--- config.mk ---
export PLATFORM = ihp-sg13g2
export DESIGN_NAME = seq_comparator
export DESIGN_NICKNAME = d
export VERILOG_FILES = /design/src/rtl/seq_comparator.sv
export SDC_FILE = /design/constraint.sdc
export NUM_CORES = 1
export LEC_CHECK = 0
export BUFFER_PORTS_ARGS = -buffer_cell sg13g2_buf_2
export CAP_MARGIN = 0
export CORE_UTILIZATION = 55
export DETAILED_ROUTE_END_ITERATION = 7
export PLACE_DENSITY_LB_ADDON = 0.12
export SLEW_MARGIN = 30
export SYNTH_ARGS = -nofsm -noshare
export SYNTH_HDL_FRONTEND = slang
export SYNTH_SLANG_ARGS = --single-unit
--- constraint.sdc ---
create_clock -name clk -period 2.1 [get_ports clk]
set_clock_uncertainty 0.1 [all_clocks]
set_input_delay 0.42 -clock clk [delete_from_list [all_inputs] [get_ports clk]]
set_output_delay 0.42 -clock clk [all_outputs]
set_load 0.005 [all_outputs]
--- src/rtl/seq_comparator.sv ---
// Multi-cycle magnitude comparator: walks the operands SLICE bits per clock,
// MSB slice first, exits early on the first unequal slice, else falls to the cascade inputs.
module seq_comparator #(
    parameter int unsigned WIDTH  = 16,
    parameter int unsigned SLICE  = 2,
    parameter int unsigned SIGNED = 0
) (
    input  logic             clk,
    input  logic             rst,
    input  logic             start,
    input  logic [WIDTH-1:0] a,
    input  logic [WIDTH-1:0] b,
    input  logic             Gt_I,
    input  logic             Eq_I,
    input  logic             Lt_I,
    output logic             busy,
    output logic             done,
    output logic             Gt,
    output logic             Eq,
    output logic             Lt
);

    localparam int unsigned NS = WIDTH / SLICE;
    localparam int unsigned KW = (NS > 1) ? $clog2(NS) : 1;
    localparam logic [KW-1:0] K_TOP = KW'(NS - 1);
    // Flipping the sign bit of both operands turns a two's-complement compare
    // into an unsigned one; only the top slice is affected.
    localparam logic [WIDTH-1:0] SIGN_FLIP = (SIGNED != 0) ? {1'b1, {(WIDTH-1){1'b0}}} : '0;

    typedef enum logic [0:0] {
        IDLE,
        RUN
    } state_t;

    state_t           state;
    state_t           state_n;
    logic [KW-1:0]    k;
    logic [KW-1:0]    k_n;
    logic [WIDTH-1:0] a_q;
    logic [WIDTH-1:0] b_q;
    logic [2:0]       cas_q;
    logic [SLICE-1:0] slice_a;
    logic [SLICE-1:0] slice_b;
    logic             load;
    logic             gt_n;
    logic             eq_n;
    logic             lt_n;
    logic             done_n;

    always_ff @(posedge clk) begin
        if (rst) begin
            state <= IDLE;
            k     <= '0;
            Gt    <= 1'b0;
            Eq    <= 1'b0;
            Lt    <= 1'b0;
            done  <= 1'b0;
        end else begin
            state <= state_n;
            k     <= k_n;
            Gt    <= gt_n;
            Eq    <= eq_n;
            Lt    <= lt_n;
            done  <= done_n;
        end
    end

    always_ff @(posedge clk) begin
        if (load) begin
            a_q   <= a ^ SIGN_FLIP;
            b_q   <= b ^ SIGN_FLIP;
            cas_q <= {Gt_I, Eq_I, Lt_I};
        end
    end

    always_comb begin
        state_n = state;
        k_n     = k;
        gt_n    = Gt;
        eq_n    = Eq;
        lt_n    = Lt;
        done_n  = 1'b0;
        load    = 1'b0;
        busy    = (state == RUN);
        slice_a = a_q[k*SLICE +: SLICE];
        slice_b = b_q[k*SLICE +: SLICE];

        case (state)
            IDLE: begin
                if (start) begin
                    load    = 1'b1;
                    k_n     = K_TOP;
                    state_n = RUN;
                end
            end
            RUN: begin
                if (slice_a != slice_b) begin
                    gt_n    = (slice_a > slice_b);
                    lt_n    = (slice_a < slice_b);
                    eq_n    = 1'b0;
                    done_n  = 1'b1;
                    state_n = IDLE;
                end else if (k != '0) begin
                    k_n = k - 1'b1;
                end else begin
                    // Priority-normalised cascade: Gt_I, then Lt_I, else equal.
                    casez (cas_q)
                        3'b1??: begin
                            gt_n = 1'b1;
                            eq_n = 1'b0;
                            lt_n = 1'b0;
                        end
                        3'b0?1: begin
                            gt_n = 1'b0;
                            eq_n = 1'b0;
                            lt_n = 1'b1;
                        end
                        default: begin
                            gt_n = 1'b0;
                            eq_n = 1'b1;
                            lt_n = 1'b0;
                        end
                    endcase
                    done_n  = 1'b1;
                    state_n = IDLE;
                end
            end
            default: state_n = IDLE;
        endcase
    end

endmodule

==> results of run 1 <==
-- cell families after synthesis --
logic type | after synthesis
DFF | 42
and+or+nand+nor | 28
muxes | 46
buffers and inverters | 11
other | 1
AOI/OAI and AO/OA | 14
xor gates and xnor gates | 2
-- final timing paths --
path              start  endpoint  slack [ps]  depth (start not counted)
setup / recovery   k[2]        Lt         390                          7
setup reg to reg   k[2]        Lt         390                          7
hold / removal       Eq        Eq         210                          2
hold reg to reg      Eq        Eq         210                          2
-- critical path: stages, from the launching register on --
cell and delay (ps):
dfrbpq_1 250, buf_4 200, mux4_1 250, mux2_1 160, xor2_1 150, nor3_2 170, nand2b_1 150, mux2_1 170
-- cell usage after synthesis --
library cell / count / area, sq um
nand2_1: 2 / 14.5
dfrbpq_1: 42 / 2060
nor3_2: 1 / 16.3
a21oi_1: 5 / 45.4
nor2_1: 5 / 36.3
mux4_1: 8 / 305
nor3_1: 6 / 54.4
buf_16: 1 / 45.4
tiehi: 1 / 7.26
inv_1: 3 / 16.3
buf_1: 4 / 29.0
and2_1: 1 / 9.07
o21ai_1: 8 / 72.6
mux2_1: 36 / 653
nand2b_1: 5 / 45.4
nand3_1: 1 / 9.07
nand4_1: 1 / 10.9
a22oi_1: 1 / 10.8
buf_4: 2 / 29.0
mux2_2: 2 / 39.9
nor2b_1: 5 / 45.4
buf_2: 1 / 9.07
or2_2: 1 / 10.9
xor2_1: 2 / 29.0
-- flip-flops by register name, summed over array words and instances, names as in the netlist --
| name | cells |
|---|---|
| Eq | 1 |
| Gt | 1 |
| Lt | 1 |
| a_q | 16 |
| b_q | 16 |
| busy | 1 |
| cas_q | 2 |
| done | 1 |
| k | 3 |
-- per-stage QoR --
step                      worst slack, ps  hold WS, ps  power (mW)  instance area, sq um  cells
after floorplan                       630          180        1.79                  3900    185
after global placement                428          185        1.88                  4240    228
after detailed placement              390          199        1.91                  4240    228
after CTS                             385          211        2.25                  4410    243
after global routing                  281          206        2.34                  4410    243
final                                 387          207        2.24                  4410    243
-- power by group --
group / switching (mW) / internal (mW) / total [mW]
sequential: 0.0736 / 1.29 / 1.37
clock: 0.181 / 0.166 / 0.347
combinational: 0.216 / 0.311 / 0.527
-- final cells by class --
type | count | area [sq um]
Fill cell | 304 | 2000
Inverter | 3 | 16.3
Clock inverter | 6 | 32.7
Clock buffer | 9 | 131
Tie cell | 42 | 305
Sequential cell | 42 | 2060
Timing Repair Buffer | 51 | 455
Multi-Input combinational cell | 90 | 1410
-- metal layers --
metal   GRT usage  vias up  share of wire  routed length, microns
Metal4          0        0          0.018                     101
Metal2      0.164      518           0.56                    3170
Metal3     0.0950       19           0.43                    2430
Metal1          -      713              -                       -
Metal5          0        -              0                       0
==> summary.txt, run 1 <==
Synthesis
  • Synthesized flop and latch total: 42
  • Mapped Avg Cell Area: ~25 sq um
  • Synth unique cells: 24
  • Post-synthesis cell count: approximately 140
  • Synth warnings: 1
  • Post-synthesis compound-gate area fraction: 0.0358
  • Largest family of logic cells by synthesized area: multiplexers
  • Multiplexer share of the synthesized area: 0.277
  • Simple-gate share of the synthesized area: 0.0700
  • Seq/Total Area, Yosys: 0.571
  • XOR/XNOR share of the synthesized area: 0.00806
  • Synthesized cell area: around 3600 sq um

Timing
  • Max-fanout violation count: 0
  • Maximum clock rate: between 500 and 600 MHz
  • Worst Max-Slew Pin Slew: approximately 360 ps
  • Final setup viols: 0
  • Final hold vios: 0
  • RSZ-0062 raised after global routing: false
  • Slew headroom: 0.858
  • Tmin final: approximately 1700 ps
  • Final Max Tran Viols: 0
  • Period utilization: 0.816
  • Total Neg Setup Slack: 0 ps

Layout
  • Layout Utilization: 0.688
  • Final net count: 277
  • Area grow syn2layout: 22.3%
  • Commonest non-fill, non-tap cell in the layout: buf_2
  • Most frequent cells in the layout: 43 x buf_2, 42 x dfrbpq_1, 42 x tiehi
  • Fraction of layout cells with a size suffix above 1: 0.235
  • Diodes inserted: 0

Floorplan
  • Die area: roughly 13000 sq um
  • IO Pins: 43
  • Die height: about 120 microns
  • Row count: 21
  • Num tapcells: 0
  • Die W: 116 microns
  • Core ar.: approximately 6400 sq um
  • Initial Utilization: 0.563

Run status
  • Outcome: finished, final reports clean

Drt
  • Starting DRT DRC Count: 90
  • Vias: between 1000 and 1500
  • Drt wl/cell: 23.4 microns
  • Vias per inst: approximately 5.1
  • Residual DRC: 0
  • Drt pass-1 iters: 4
  • Post-Route WL: 5.69 mm
  • Post-route antenna net violation count: 0

Global route
  • Total track usage: 0.0624
  • Number of global-route vias before repair: approximately 1400
  • Largest net degree at the start of global routing: 9
  • Initial antenna violation count: 0
  • Gr ovfl total: 0
  • First-pass GRT wire length: approximately 9.1 mm

Power
  • IR Drop Worst-Case VDD: approximately 3.5 mV
  • Power per Cell Area: approximately 500 nW/um^2
  • Leak pwr: ~150 nW

Placement
  • Number of port buffers: 41
  • Placer Congestion: between 0.5 and 0.6
  • Post-detail-place hpwl: about 4.6 mm

Min path
  • Hold crit path type: flip-flop to flip-flop

Setup path
  • Crit Path Class: flip-flop to flip-flop
  • Max Fanout on Critical Path: 7
  • Req. time, crit path: 2110 ps
  • Setup crit end kind: flip-flop
  • CP startpoint kind: flip-flop
  • Arrival time worst endpoint: around 1700 ps

Clock network
  • Clock tree from TritonCTS: done
  • Cts repair resizes: 0
  • Clock Latency Late Sink: between 200 and 250 ps
  • Deepest clock path buffer count: 2
  • Post-CTS Repair Setup Buffers: 0
  • H-tree depth: 3
  • CTS root buffer: buf_4
  • Clk slew on worst S/H paths: about 50 ps
  • CTS hold repair buffers: 0
  • TritonCTS buffer count: 9
  • Clk sink count: 42

Flow run
  • Max-cap viol count: 0
Power figures use the tool's default switching activity.
==> run 2: changes to the inputs <==
==> constraint.sdc (replaced) <==
create_clock -name clk -period 1.6 [get_ports clk]
set_clock_uncertainty 0.1 [all_clocks]
set_input_delay 0.32 -clock clk [delete_from_list [all_inputs] [get_ports clk]]
set_output_delay 0.32 -clock clk [all_outputs]
set_load 0.005 [all_outputs]
==> run 2 against run 1 <==
Effect of this change: wire length fell by 2.0%; non-clock buffer count grew 2; largest power group unchanged; design area rose by 1.1%; register-to-register slack worse by 310 ps; combinational power is 38% higher; sequential share of layout area decreased by 0.47 points.
==> summary.txt, run 2 (synthesized netlist as in run 1, its figures left out) <==
Drt
  • Post-route antenna net violation count: 0 (unchanged)
  • Post-Route WL: 5.58 mm (-2.0%)
  • Drt wl/cell: 22.8 microns (-2.8%)
  • Vias per inst: 5.22 (+1.4%)
  • Starting DRT DRC Count: 42 (-53%)
  • Vias: 1278 (+2.2%)
  • Residual DRC: 0 (unchanged)
  • Drt pass-1 iters: 4 (unchanged)

Global route
  • Total track usage: 0.0611 (-0.00128)
  • Initial antenna violation count: 0 (unchanged)
  • First-pass GRT wire length: 8.84 mm (-2.5%)
  • Gr ovfl total: 0 (unchanged)
  • Number of global-route vias before repair: 1411 (+1.3%)
  • Largest net degree at the start of global routing: 9 (unchanged)

Timing
  • Max-fanout violation count: 0 (unchanged)
  • Final hold vios: 0 (unchanged)
  • Maximum clock rate: 657 MHz (+12%)
  • Total Neg Setup Slack: 0 ps (unchanged)
  • Slew headroom: 0.912 (+0.0542)
  • Tmin final: 1520 ps (-190 ps)
  • Worst Max-Slew Pin Slew: 221 ps (-136 ps)
  • Fin worst setup slack: 77.5 ps (-310 ps)
  • Period utilization: 0.952 (+0.136)
  • Final setup viols: 0 (unchanged)
  • RSZ-0062 raised after global routing: false
  • Final Max Tran Viols: 0 (unchanged)
  • Hold slack: 133 ps (-74.3 ps)

Layout
  • Fraction of layout cells with a size suffix above 1: 0.245 (+0.0103)
  • Leading registers by flop count: a_q x16, b_q x16, k x3
  • Commonest non-fill, non-tap cell in the layout: buf_2
  • Layout Utilization: 0.696 (+0.00765)
  • Diodes inserted: 0 (unchanged)
  • Final net count: 279 (+0.72%)
  • Area grow syn2layout: 23.7%
  • Layout fillers: 287 (-5.6%)
  • Most frequent cells in the layout: 43 x buf_2, 42 x tiehi, 41 x dfrbpq_1

Setup path
  • Setup crit end kind: flip-flop
  • Slowest CP cell: mux4_1
  • Req. time, crit path: 1610 ps (-500 ps)
  • Crit Path Class: flip-flop to flip-flop
  • CP startpoint kind: flip-flop
  • R2R Setup Slk: 80 ps (-310 ps)
  • Arrival time worst endpoint: 1540 ps (-180 ps)
  • Max stage delay on crit path: 250 ps (about the same)
  • Cell Chain, Critical Path: buf_1 -> mux4_1 -> mux2_2 -> xor2_1 -> nor3_2 -> nand2b_1 -> mux2_1
  • Max Fanout on Critical Path: 3 (-4)

Power
  • Power Total: 2.97 mW (+33%)
  • Leak pwr: 149 nW (-0.92%)
  • Power per Cell Area: 666 nW/um^2 (+31%)
  • IR Drop Worst-Case VDD: 2.84 mV (-18%)

Floorplan
  • Core ar.: 6400 sq um (unchanged)
  • Die height: 116 microns (unchanged)
  • Die area: 13400 sq um (unchanged)
  • Num tapcells: 0 (unchanged)
  • Die W: 116 microns (unchanged)
  • Initial Utilization: 0.563 (unchanged)
  • Row count: 21 (unchanged)
  • IO Pins: 43 (unchanged)

Clock network
  • Clk slew on worst S/H paths: 40 ps (about the same)
  • TritonCTS buffer count: 9 (unchanged)
  • CTS root buffer: buf_4
  • Clock tree from TritonCTS: done
  • Clk sink count: 42 (unchanged)
  • CTS hold repair buffers: 0 (unchanged)
  • Deepest clock path buffer count: 2 (unchanged)
  • H-tree depth: 3 (unchanged)
  • Clock Latency Late Sink: 220 ps (about the same)

Run status
  • Outcome: finished, final reports clean

Flow run
  • Max-cap viol count: 0 (unchanged)

Placement
  • Post-detail-place hpwl: 4.43 mm (-2.6%)
  • Number of port buffers: 41 (unchanged)
  • Placer Congestion: 0.511 (+0.33%)
  • Pre-CTS WS: 41.5 ps (-349 ps)

Min path
  • Hold crit path type: primary input to flip-flop
## run 2: timing repair
item / 4_1_cts / 5_1_grt
setup buffers: 0 / 0
endpoints found under the setup margin: 0 / 3
gates resized for setup: 0 / 2
## run 2: cell type report
cell class                      instances  area (sq um)  share of cell area
Clock inverter                          6          32.7             0.00733
Timing Repair Buffer                   53           495               0.111
Tie cell                               42           305              0.0684
Clock buffer                            9           131              0.0293
Inverter                                3          16.3             0.00367
Sequential cell                        42          2060               0.462
Multi-Input combinational cell         90          1420               0.318
## run 2: critical path: cells and delay by family, from the launching register on
family	cells	cell delay, ps
xor+xnor	1	150
buf+inv	1	130
flops	1	200
mux	3	580
simple gates	2	240
## run 2: through the flow
step	cells	area, sq um
finish	245	4450
global route	245	4450
CTS	245	4450
detailed placement	230	4280
global placement	230	4280
floorplan	185	3900
## run 2: path summary, 6_finish.rpt
path / startpoint / end / cells past startpoint
worst max-delay path: k[2] / Lt / 7
worst min-delay path: rst / done / 2
worst max register to register: k[2] / Lt / 7
worst min register to register: Eq / Eq / 2
## run 2: power breakdown
part           internal [mW]  total [mW]  switching (mW)
combinational          0.429       0.727           0.297
sequential              1.70        1.79          0.0937
clock                  0.218       0.450           0.232
total                   2.34        2.97           0.623
## run 2: metal layers
| metal | global-route usage | vias up | wire (microns) |
|---|---|---|---|
| Metal1 | - | 715 | - |
| Metal2 | 0.160 | 555 | 3090 |
| Metal3 | 0.0935 | 8 | 2450 |
| Metal4 | 0 | 0 | 34 |
| Metal5 | 0 | - | 0 |
==> run 3: changes to the inputs <==
--- a/config.mk
+++ b/config.mk
@@ -10,6 +10,7 @@
 export CORE_UTILIZATION = 55
 export DETAILED_ROUTE_END_ITERATION = 7
 export PLACE_DENSITY_LB_ADDON = 0.12
+export SETUP_SLACK_MARGIN = 0.1
 export SLEW_MARGIN = 30
 export SYNTH_ARGS = -nofsm -noshare
 export SYNTH_HDL_FRONTEND = slang
==> run 3 against run 2 <==
Effect of this change: hold slack worse by 0.58 ps; critical path depth stayed put; global-route usage hardly changed; sequential share of layout area is 0.18 points lower; wire length is 0.27% higher; sequential power hardly changed; combinational power is 3.9% higher; flip-flop and latch count stayed put.
==> summary.txt, run 3 (synthesized netlist as in run 1, its figures left out) <==
Timing
  • RSZ-0062 raised after global routing: true
  • Final setup viols: 0 (unchanged)
  • Max-fanout violation count: 0 (unchanged)
  • Final hold vios: 0 (unchanged)
  • Worst Max-Slew Pin Slew: 221 ps (+0.0622 ps)
  • Final Max Tran Viols: 0 (unchanged)
  • Tmin final: 1450 ps (-73.0 ps)
  • Period utilization: 0.906 (-0.0457)
  • Total Neg Setup Slack: 0 ps (unchanged)
  • Slew headroom: 0.912 (about the same)
  • Maximum clock rate: 690 MHz (+5.0%)

Layout
  • Fraction of layout cells with a size suffix above 1: 0.268 (+0.0234)
  • Final net count: 280 (+0.36%)
  • Commonest non-fill, non-tap cell in the layout: buf_2
  • Reg area: 2060 sq um (about the same)
  • Final Cell Area: 4480 sq um (+0.49%)
  • Area grow syn2layout: 24.3%
  • Leading registers by flop count: a_q x16, b_q x16, k x3
  • Most frequent cells in the layout: 45 x buf_2, 42 x tiehi, 40 x dfrbpq_1
  • Diodes inserted: 0 (unchanged)
  • Cell Count, Final, Fillers Out: 246 (+0.41%)
  • Layout fillers: 283 (-1.4%)
  • Multi-input logic area: 1420 sq um (+0.64%)

Flow run
  • Max-cap viol count: 0 (unchanged)

Clock network
  • Deepest clock path buffer count: 2 (unchanged)
  • Clock tree from TritonCTS: done
  • TritonCTS buffer count: 9 (unchanged)
  • Clk sink count: 42 (unchanged)
  • Clock Latency Late Sink: 220 ps (about the same)
  • Clk slew on worst S/H paths: 40 ps (about the same)
  • CTS root buffer: buf_4
  • H-tree depth: 3 (unchanged)

Drt
  • Post-Route WL: 5.59 mm (+0.27%)
  • Residual DRC: 0 (unchanged)
  • Drt wl/cell: 22.7 microns (-0.14%)
  • Post-route antenna net violation count: 0 (unchanged)
  • Vias per inst: 5.22 (about the same)
  • Starting DRT DRC Count: 64 (+52%)
  • Drt pass-1 iters: 4 (unchanged)
  • Vias: 1284 (+0.47%)

Floorplan
  • Core ar.: 6400 sq um (unchanged)
  • Die height: 116 microns (unchanged)
  • Die W: 116 microns (unchanged)
  • Num tapcells: 0 (unchanged)
  • Initial Utilization: 0.563 (unchanged)
  • IO Pins: 43 (unchanged)
  • Row count: 21 (unchanged)
  • Die area: 13400 sq um (unchanged)

Power
  • P_int: 2.37 mW (+1.0%)
  • Switching share of total power: 0.210 (about the same)
  • Clock power share: 0.150 (-0.002)
  • Power share of the sequential group: 0.598 (-0.006)
  • Power Total: 3.00 mW (+1.0%)
  • Combinational Power Share: 0.252 (+0.007)
  • Leak pwr: 149 nW (-0.41%)
  • IR Drop Worst-Case VDD: 2.86 mV (+0.38%)
  • Sw Pwr: 0.629 mW (+0.97%)
  • Power per Cell Area: 670 nW/um^2 (+0.54%)

Global route
  • Number of global-route vias before repair: 1409 (-0.14%)
  • Gr ovfl total: 0 (unchanged)
  • Initial antenna violation count: 0 (unchanged)
  • Total track usage: 0.0611 (-0.0000752)
  • First-pass GRT wire length: 8.83 mm (-0.16%)
  • Largest net degree at the start of global routing: 9 (unchanged)

Setup path
  • Bufs and invs on worst path: 1 (unchanged)
  • CP startpoint kind: flip-flop
  • CP top delay family: multiplexers
  • Critical path depth in cells: 7 (unchanged)
  • Max Fanout on Critical Path: 3 (unchanged)
  • Crit Path Class: flip-flop to flip-flop
  • Setup crit end kind: flip-flop
  • Slowest CP cell: mux4_1
  • Max stage delay on crit path: 230 ps (-20 ps)
  • Arrival time worst endpoint: 1460 ps (-80 ps)
  • Cell Chain, Critical Path: buf_2 -> mux4_1 -> mux2_2 -> xor2_1 -> nor3_2 -> nand2b_2 -> mux2_1
  • Cells on worst reg2reg path: 7 (unchanged)
  • Req. time, crit path: 1610 ps (about the same)

Min path
  • Hold crit path type: primary input to flip-flop
  • WHS Path Cells: 2 (unchanged)

Placement
  • Placed cell areas: 4280 sq um (unchanged)
  • Number of port buffers: 41 (unchanged)
  • # placed instances: 230 (unchanged)
  • Placer Congestion: 0.511 (unchanged)
  • Post-detail-place hpwl: 4.43 mm (unchanged)

Run status
  • Outcome: finished, final reports clean
==> run 3: cell count changes in the layout (fill, tap and decap cells not counted), sizes merged <==
| cell | change |
|---|---|
| buf | +1 |
==> run 3: worst reg2reg max path: stages (launching register included) <==
cell	delay [ps]
dfrbpq_2	200
buf_2	100
mux4_1	230
mux2_2	160
xor2_1	150
nor3_2	130
nand2b_2	120
mux2_1	160
==> run 3: stage by stage <==
step	hold WS (ps)	util	setup slack (ps)
floorplan	180	-	130
global placement	183	0.669	73.0
detailed placement	185	0.669	41.5
CTS	127	0.696	110
global route	114	0.699	93.7
finish	132	0.699	150
==> run 3: per-layer routing <==
| layer | track usage | vias up | wire length [microns] |
|---|---|---|---|
| Metal5 | 0 | - | 0 |
| Metal4 | 0 | 0 | 83 |
| Metal3 | 0.0932 | 18 | 2430 |
| Metal2 | 0.160 | 549 | 3080 |
| Metal1 | - | 717 | - |
==> run 3: cell type report <==
cell class	instances	area share
Sequential cell	42	0.460
Multi-Input combinational cell	90	0.318
Timing Repair Buffer	54	0.113
Tie cell	42	0.0681
Clock buffer	9	0.0292
Clock inverter	6	0.00730
Inverter	3	0.00365
==> run 3: final timing paths <==
path	from	end	slack, ps
max reg2reg	k[2]	Lt	150
max	k[2]	Lt	150
min	rst	done	130
min reg2reg	Eq	Eq	200
==> run 3: timing repair <==
| item | CTS | global route |
|---|---|---|
| resized for setup | 3 | 5 |
| endpoints found under the hold margin | 0 | 0 |
| setup endpoints to repair | 5 | 5 |
| hold buffers | 0 | 0 |
| setup buffers | 0 | 1 |
| pin swaps | 0 | 3 |
==> run 3: power by group through the flow <==
stage	registers, mW	logic, mW	clock network, mW
finish	1.79	0.755	0.451
global route	1.81	0.814	0.504
CTS	1.80	0.724	0.467
detailed placement	1.81	0.713	0
global placement	1.80	0.689	0
floorplan	1.77	0.579	0
